==> config.mk <==
export PLATFORM = ihp-sg13g2
export DESIGN_NAME = timer_display_scan
export DESIGN_NICKNAME = d
export VERILOG_FILES = /design/src/rtl/timer_disp_pkg.sv /design/src/rtl/seg7_bcd_decode.sv /design/src/rtl/timer_display_scan.sv
export SDC_FILE = /design/constraint.sdc
export NUM_CORES = 1
export LEC_CHECK = 0
export BUFFER_PORTS_ARGS = -buffer_cell sg13g2_buf_1
export CAP_MARGIN = 20
export CORE_UTILIZATION = 51
export CTS_CLUSTER_DIAMETER = 200
export DETAILED_ROUTE_END_ITERATION = 16
export GPL_TIMING_DRIVEN = 0
export PLACE_DENSITY = 0.75
export SETUP_SLACK_MARGIN = 0.05
export SKIP_LAST_GASP = 1
export SYNTH_ARGS = -nofsm -noshare
export SYNTH_HDL_FRONTEND = slang
export SYNTH_SLANG_ARGS = --single-unit
==> constraint.sdc <==
create_clock -name CLK -period 4.8 [get_ports CLK]
set_input_delay 0.96 -clock CLK [delete_from_list [all_inputs] [get_ports CLK]]
set_output_delay 0.96 -clock CLK [all_outputs]
set_load 0.1 [all_outputs]
==> src/rtl/timer_disp_pkg.sv <==
// Shared constants for the two-digit seven-segment scan driver.
// Segment patterns are {g,f,e,d,c,b,a}, active-low.
package timer_disp_pkg;

    localparam logic [6:0] SEG_BLANK = 7'h7F;
    localparam logic [6:0] SEG_DASH  = 7'h3F;

    typedef enum logic {
        UNITS = 1'b0,
        TENS  = 1'b1
    } digit_idx_e;

    // Codes 10..15 are not BCD and render as a dash.
    localparam logic [6:0] SEG_TABLE [16] = '{
        7'h40, 7'h79, 7'h24, 7'h30, 7'h19, 7'h12, 7'h02, 7'h78,
        7'h00, 7'h10, SEG_DASH, SEG_DASH, SEG_DASH, SEG_DASH, SEG_DASH, SEG_DASH
    };

endpackage

==> src/rtl/seg7_bcd_decode.sv <==
// Combinational BCD to active-low seven-segment decode.
// Zero latency; no flow control.
module seg7_bcd_decode
    import timer_disp_pkg::*;
(
    input  logic [3:0] i_bcd,
    output logic [6:0] o_seg
);

    assign o_seg = SEG_TABLE[i_bcd];

endmodule

==> src/rtl/timer_display_scan.sv <==
// Two-digit multiplexed seven-segment driver with frame snapshot, blanking and blinking overtime flag.
// Outputs registered; a digit appears two cycles after its slot tick; no backpressure.
module timer_display_scan
    import timer_disp_pkg::*;
#(
    parameter int SCAN_DIV  = 25000,
    parameter int BLINK_DIV = 12500000,
    parameter bit LZB       = 1'b1
) (
    input  logic       CLK,
    input  logic       RST,
    input  logic       Display_En,
    input  logic [3:0] TimerH,
    input  logic [3:0] TimerL,
    input  logic       Time_Over,
    output logic [6:0] Seg,
    output logic       DP,
    output logic [1:0] Dig_Sel,
    output logic       Overtime_Flag
);

    localparam int SW = (SCAN_DIV  > 1) ? $clog2(SCAN_DIV)  : 1;
    localparam int BW = (BLINK_DIV > 1) ? $clog2(BLINK_DIV) : 1;
    localparam logic [SW-1:0] SCAN_LAST  = SW'(SCAN_DIV - 1);
    localparam logic [BW-1:0] BLINK_LAST = BW'(BLINK_DIV - 1);

    logic [SW-1:0] r_scan_cnt;
    digit_idx_e    r_idx;
    logic [3:0]    r_snap_h;
    logic [3:0]    r_snap_l;
    logic          r_to_prev;
    logic          r_flag;
    logic          r_phase;
    logic [BW-1:0] r_blink_cnt;
    logic [6:0]    r_seg;
    logic [1:0]    r_dig;

    logic          w_tick;
    logic          w_rise;
    logic          w_flag_nxt;
    logic          w_phase_nxt;
    logic [BW-1:0] w_blink_nxt;
    logic [3:0]    w_cur_bcd;
    logic [6:0]    w_dec_seg;
    logic [6:0]    w_seg_nxt;
    logic [1:0]    w_dig_nxt;

    assign w_tick    = (r_scan_cnt == SCAN_LAST);
    assign w_rise    = Time_Over & ~r_to_prev;
    assign w_cur_bcd = (r_idx == TENS) ? r_snap_h : r_snap_l;

    seg7_bcd_decode u_dec (
        .i_bcd (w_cur_bcd),
        .o_seg (w_dec_seg)
    );

    // Clear has priority over a simultaneous rising edge.
    always_comb begin
        w_flag_nxt  = r_flag;
        w_phase_nxt = r_phase;
        w_blink_nxt = r_blink_cnt;
        if (!Display_En) begin
            w_flag_nxt  = 1'b0;
            w_phase_nxt = 1'b0;
            w_blink_nxt = '0;
        end else if (!r_flag) begin
            if (w_rise) begin
                w_flag_nxt  = 1'b1;
                w_phase_nxt = 1'b1;
                w_blink_nxt = '0;
            end
        end else if (r_blink_cnt == BLINK_LAST) begin
            w_blink_nxt = '0;
            w_phase_nxt = ~r_phase;
        end else begin
            w_blink_nxt = r_blink_cnt + 1'b1;
        end
    end

    // Blink gating uses next-state so the dark phase lines up with the flag register.
    always_comb begin
        w_seg_nxt = SEG_BLANK;
        w_dig_nxt = 2'b11;
        if (Display_En && !w_tick) begin
            if (r_idx == TENS && LZB && r_snap_h == 4'd0) begin
                w_seg_nxt = SEG_BLANK;
            end else begin
                w_seg_nxt = w_dec_seg;
            end
            if (!w_flag_nxt || w_phase_nxt) begin
                w_dig_nxt = (r_idx == TENS) ? 2'b01 : 2'b10;
            end
        end
    end

    always_ff @(posedge CLK or posedge RST) begin
        if (RST) begin
            r_scan_cnt  <= '0;
            r_idx       <= UNITS;
            r_snap_h    <= 4'd0;
            r_snap_l    <= 4'd0;
            r_to_prev   <= 1'b0;
            r_flag      <= 1'b0;
            r_phase     <= 1'b0;
            r_blink_cnt <= '0;
            r_seg       <= SEG_BLANK;
            r_dig       <= 2'b11;
        end else begin
            r_scan_cnt <= w_tick ? '0 : r_scan_cnt + 1'b1;
            if (w_tick) begin
                r_idx <= (r_idx == TENS) ? UNITS : TENS;
                if (r_idx == TENS) begin
                    r_snap_h <= TimerH;
                    r_snap_l <= TimerL;
                end
            end
            r_to_prev   <= Time_Over;
            r_flag      <= w_flag_nxt;
            r_phase     <= w_phase_nxt;
            r_blink_cnt <= w_blink_nxt;
            r_seg       <= w_seg_nxt;
            r_dig       <= w_dig_nxt;
        end
    end

    assign Seg           = r_seg;
    assign Dig_Sel       = r_dig;
    assign Overtime_Flag = r_flag;
    assign DP            = 1'b1;

endmodule
==> flow_summary.json, run 1 <==
{
  "tightest_slew_ns": 0.446,
  "ir_worst_vdd_uv": 1610,
  "yosysWarnings": 1,
  "drv_fanout": 1,
  "syn_avg_cell_area_um2": 17.0,
  "synth_area_leaders": "dfrbpq_1 53%, nand4_1 4.5%, nor2_1 3.9%",
  "status": "finished, violations left",
  "metal4_length_um": 407,
  "cts-root-buf": "buf_4",
  "synth_nets": 337,
  "cts_buffers": 17,
  "synth_cells": 325,
  "slew_viol_final": 0,
  "vias_per_cell": 6.35,
  "worstPathMaxFanout": 8,
  "critical_path_arrival_ns": 2.18,
  "cp-end-kind": "register",
  "multi_input_area_um2": 2370,
  "post_cts_resized": 0,
  "grt_pass1_wl_mm": 15.7,
  "htree_num_levels": 4,
  "yosysSeqAreaShare_pct": 53.1,
  "wl_per_cell_um": 24.0,
  "coreArea_um2": 10600,
  "antenna_found_initial": 0,
  "grt_max_degree": 17,
  "ctsHoldBuffers": 0,
  "dp_hpwl_mm": 6.94,
  "netlist_area_um2": 5530,
  "rows": 27,
  "start_util_pct": 52.3,
  "dp_slack_ns": 2.49,
  "vias": 2457,
  "whs_path_depth": 1,
  "final-hold-violation-count": 0,
  "firstDrtPassIters": 4,
  "fp.dieH_um": 139,
  "syn_to_final_growth_pct": 12.9,
  "metal2Wirelength_mm": 5.17,
  "diodes": 0,
  "ios": 23,
  "drv_cap": 0,
  "io_buffers": 21,
  "setup_violations": 0,
  "fin_cells": 387,
  "ant_nets": 0,
  "powerDensity_nw_per_um2": 183,
  "layout_min_cycle_time_ns": 1.98,
  "final.setup.tns_ns": 0,
  "rsz0062_at_grt": "no",
  "synth_seq_cells": 60,
  "fin_util_pct": 59.0,
  "required_ns": 5.00,
  "synth-compound-area-share_pct": 7.31,
  "synth_xor_area_share_pct": 6.82,
  "violations": "max-fanout violations",
  "drive_gt1_share_pct": 4.91,
  "critPathKind": "in2reg",
  "synth_comb_area_leader": "simple AND/OR/NAND/NOR gates",
  "finClkSkew_ns": 0.00477,
  "yosysTopAreaCell": "dfrbpq_1",
  "fp.dieW_um": 139,
  "grt_pass1_vias": 2517,
  "wl_metal3_mm": 3.72,
  "cts_num_sinks": 60,
  "drt_iter0_drc": 198,
  "wirelength_mm": 9.29,
  "p_leak_uw": 0.304,
  "synthMuxAreaShare_pct": 3.61,
  "drc": 0,
  "worst_slack_ns": 2.82,
  "yosys.area_share.simple_pct": 25.2,
  "regArea_um2": 2940,
  "cts_tree": "done",
  "grt-ovfl-total": 0,
  "critical_path.startpoint_type": "primary input",
  "fillers": 547,
  "nNetsFinal": 397,
  "clk_latency_ns": 0.33,
  "clk_path_buf_depth": 2,
  "worstHoldPathType": "reg2reg",
  "dp_cells": 366,
  "gp_congestion": 0.458,
  "hold_slack_ns": 0.289,
  "synth_top_area_share_pct": 53.1,
  "die_area_um2": 19400,
  "max_freq_mhz": 506,
  "rr_worst_depth": 5,
  "cts_setup_buffers": 0,
  "path_clk_slew_ns": 0.03,
  "ys.flop_type": "dfrbpq_1",
  "fin_crit_sh_pct": 41.2,
  "ys_types": 27,
  "n_tap_cell": 0,
  "grt_util_all_layers_pct": 7.17,
  "slew_headroom_pct": 82.2
}
==> synth_stat cells, types with 11 or more instances <==
master	number
xor2_1	15
inv_1	23
xnor2_1	11
mux2_1	11
a21oi_1	16
o21ai_1	14
nor2_1	30
dfrbpq_1	60
nand3_1	22
nand4_1	23
buf_1	12
nand2_1	22
==> sequential cells by signal, summed over array words and instances, names as in the netlist <==
name,cells
Dig_Sel,2
Overtime_Flag,1
Seg,7
r_blink_cnt,24
r_idx,1
r_phase,1
r_scan_cnt,15
r_snap_h,4
r_snap_l,4
r_to_prev,1
==> logic make-up (layout without fill, tap and decap cells) <==
group / after synthesis / after routing
mux: 11 / 11
buf+inv: 35 / 97
simple gates: 151 / 151
compound gates: 41 / 41
xor+xnor: 26 / 26
other cells: 1 / 1
flops: 60 / 60
==> critical path, stage by stage <==
cell     delay, ns
buf_1         0.11
inv_1         0.12
nor3_1        0.39
buf_1         0.22
buf_1         0.21
o21ai_1       0.11
o21ai_1       0.05
==> report_power, final <==
group / switching, uW / internal, uW
Clock: 140 / 253
Sequential: 4.37 / 683
Combinational: 45.8 / 15.1
==> area by class of cell <==
class | instances | share of cell area, %
Buffer | 12 | 1.39
Clock buffer | 17 | 6.28
Clock inverter | 4 | 0.349
Inverter | 23 | 2.01
Multi-Input combinational cell | 229 | 38.0
Sequential cell | 60 | 47.1
Tie cell | 1 | 0.116
Timing Repair Buffer | 41 | 4.77
==> cells in the final DEF (no fill, tap or decap) <==
cell type	n
a21o_1	7
a21oi_1	16
a22oi_1	4
and2_1	9
and3_1	3
and4_1	1
buf_1	53
buf_4	1
buf_8	16
dfrbpq_1	60
inv_1	27
mux2_1	11
nand2_1	22
nand2b_1	7
nand3_1	22
nand3b_1	3
nand4_1	23
nor2_1	30
nor2b_1	4
nor3_1	10
nor4_1	9
nor4_2	1
o21ai_1	14
or2_1	3
or3_1	3
or4_2	1
tiehi	1
xnor2_1	11
xor2_1	15
==> metrics by stage <==
stage	cell area, um^2	total power, uW
2_1_floorplan	5530	738
3_3_place_gp	5680	751
3_5_place_dp	5830	755
4_1_cts	6240	1150
5_1_grt	6240	1180
6_report	6240	1140
==> final timing paths <==
path,startpoint,end,slack [ns]
setup / recovery,Display_En,r_blink_cnt[1],2.82
hold / removal,r_scan_cnt[1],r_scan_cnt[1],0.29
setup reg to reg,r_blink_cnt[1],r_blink_cnt[23],3.14
hold reg to reg,r_scan_cnt[1],r_scan_cnt[1],0.29
max in group asynchronous,RST,r_snap_h[0],3.13
min in group asynchronous,RST,r_to_prev,1.11
==> layer usage <==
| layer | vias up | share of wire, % | global-route usage, % |
|---|---|---|---|
| Metal2 | 1088 | 56 | 19.5 |
| Metal4 | 0 | 4.4 | 0.0482 |
| Metal1 | 1302 | - | - |
| Metal3 | 67 | 40 | 10.3 |
| Metal5 | - | 0 | 0 |
Power figures use the tool's default switching activity.
==> run 2: changes to the inputs <==
--- a/config.mk
+++ b/config.mk
@@ -11,7 +11,7 @@
 export CTS_CLUSTER_DIAMETER = 200
 export DETAILED_ROUTE_END_ITERATION = 16
 export GPL_TIMING_DRIVEN = 0
-export PLACE_DENSITY = 0.75
+export PLACE_DENSITY = 0.78
 export SETUP_SLACK_MARGIN = 0.05
 export SKIP_LAST_GASP = 1
 export SYNTH_ARGS = -nofsm -noshare
==> constraint.sdc (replaced) <==
create_clock -name CLK -period 1.75 [get_ports CLK]
set_input_delay 0.35 -clock CLK [delete_from_list [all_inputs] [get_ports CLK]]
set_output_delay 0.35 -clock CLK [all_outputs]
set_load 0.1 [all_outputs]
==> flow_summary.json, run 2 (same netlist as run 1, synthesis figures left out) <==
{
  "cts_tree": "done",
  "worstPathMaxFanout": 8,
  "hold_slack_ns": 0.124,
  "gp_congestion": 0.465,
  "powerDensity_nw_per_um2": 498,
  "drc": 0,
  "rsz0062_at_grt": "no",
  "rows": 27,
  "dp_hpwl_mm": 6.75,
  "vias_per_cell": 6.38,
  "grt_pass1_vias": 2494,
  "cts_buffers": 17,
  "antenna_found_initial": 0,
  "drv_cap": 0,
  "ctsHoldBuffers": 0,
  "wl_per_cell_um": 23.4,
  "worst_slack_ns": 0.210,
  "wirelength_mm": 9.19,
  "vias": 2501,
  "max_freq_mhz": 649,
  "drv_fanout": 1,
  "r2r-start": "r_blink_cnt[0]",
  "worstHoldPathType": "in2reg",
  "drive_gt1_share_pct": 5.10,
  "grt_util_all_layers_pct": 6.89,
  "critical_path.startpoint_type": "register",
  "status": "finished, violations left",
  "die_area_um2": 19400,
  "fp.dieW_um": 139,
  "final-hold-violation-count": 0,
  "p_leak_uw": 0.305,
  "clk_path_buf_depth": 2,
  "critical_path_arrival_ns": 1.74,
  "tightest_slew_ns": 0.458,
  "io_buffers": 21,
  "dp_slack_ns": 0.110,
  "required_ns": 1.95,
  "coreArea_um2": 10600,
  "ios": 23,
  "violations": "max-fanout violations",
  "ir_worst_vdd_uv": 4930,
  "post_cts_resized": 0,
  "ant_nets": 0,
  "syn_to_final_growth_pct": 13.5,
  "grt_pass1_wl_mm": 15.2,
  "cts-root-buf": "buf_4",
  "min_from": "Time_Over",
  "clk_latency_ns": 0.33,
  "fp.dieH_um": 139,
  "setup_violations": 0,
  "nNetsFinal": 402,
  "diodes": 0,
  "layout_common_cells": "60 x dfrbpq_1, 57 x buf_1, 30 x nor2_1, 27 x inv_1, 23 x nand4_1",
  "layout_min_cycle_time_ns": 1.54,
  "grt_max_degree": 17,
  "top_register": "r_blink_cnt",
  "drt_iter0_drc": 216,
  "final_common_cell": "dfrbpq_1",
  "firstDrtPassIters": 4,
  "cts_setup_buffers": 0,
  "slew_headroom_pct": 81.7,
  "path_clk_slew_ns": 0.03,
  "startpoint": "r_blink_cnt[0]",
  "fin_util_pct": 59.4,
  "finClkSkew_ns": 0.00467,
  "largest_reg_flops": 24,
  "cts_num_sinks": 60,
  "htree_num_levels": 4,
  "cp-end-kind": "register",
  "grt-ovfl-total": 0,
  "slew_viol_final": 0,
  "fin_crit_sh_pct": 88.0,
  "start_util_pct": 52.3,
  "n_tap_cell": 0,
  "critPathKind": "reg2reg"
}
-- run 2: changes by cell type in the layout (fill, tap and decap cells not counted) --
cell,delta
buf_2,+1
buf_1,+4
-- run 2: stage by stage --
stage / total power (uW) / instances / instance area (um^2) / setup TNS (ns)
3_5_place_dp: 2070 / 366 / 5830 / 0
4_1_cts: 3140 / 387 / 6240 / 0
6_report: 3130 / 392 / 6280 / 0
5_1_grt: 3220 / 392 / 6280 / 0
3_3_place_gp: 2060 / 346 / 5680 / -16.01
2_1_floorplan: 2020 / 325 / 5530 / 0
-- run 2: area by class of cell --
class / instances / area, um^2
inverters: 23 / 125
tie cells: 1 / 7.26
flip-flops and latches: 60 / 2940
fillers: 531 / 4300
clock inverters: 4 / 21.8
clock buffers: 17 / 392
plain buffers: 12 / 87.1
repair buffers: 46 / 336
multi-input cells: 229 / 2370
-- run 2: layer usage --
metal   wire length, um  track usage, %
Metal3             3820            10.3
Metal4              170               0
Metal2             5200            18.2
Metal5                0               0
-- run 2: worst paths after layout --
path	slack, ns	end	cells after the start
max reg2reg	0.21	r_blink_cnt[12]	8
min	0.12	r_to_prev	1
max	0.21	r_blink_cnt[12]	8
min in group asynchronous	0.52	r_scan_cnt[9]	4
max in group asynchronous	0.80	r_blink_cnt[0]	5
min reg2reg	0.30	r_scan_cnt[0]	1
-- run 2: report_power, final --
part	total, uW	internal (uW)	switching [uW]
clock network	1070	693	381
registers	1890	1870	12.4
logic	166	41.5	124
total	3130	2610	518
-- run 2: worst max-delay path, stage by stage, from the launching register on --
cell and delay [ns]:
dfrbpq_1 0.25, nand4_1 0.27, nor2_1 0.16, nand4_1 0.11
buf_1 0.17, buf_1 0.12, buf_1 0.15, nand4_1 0.08
nand3_1 0.10
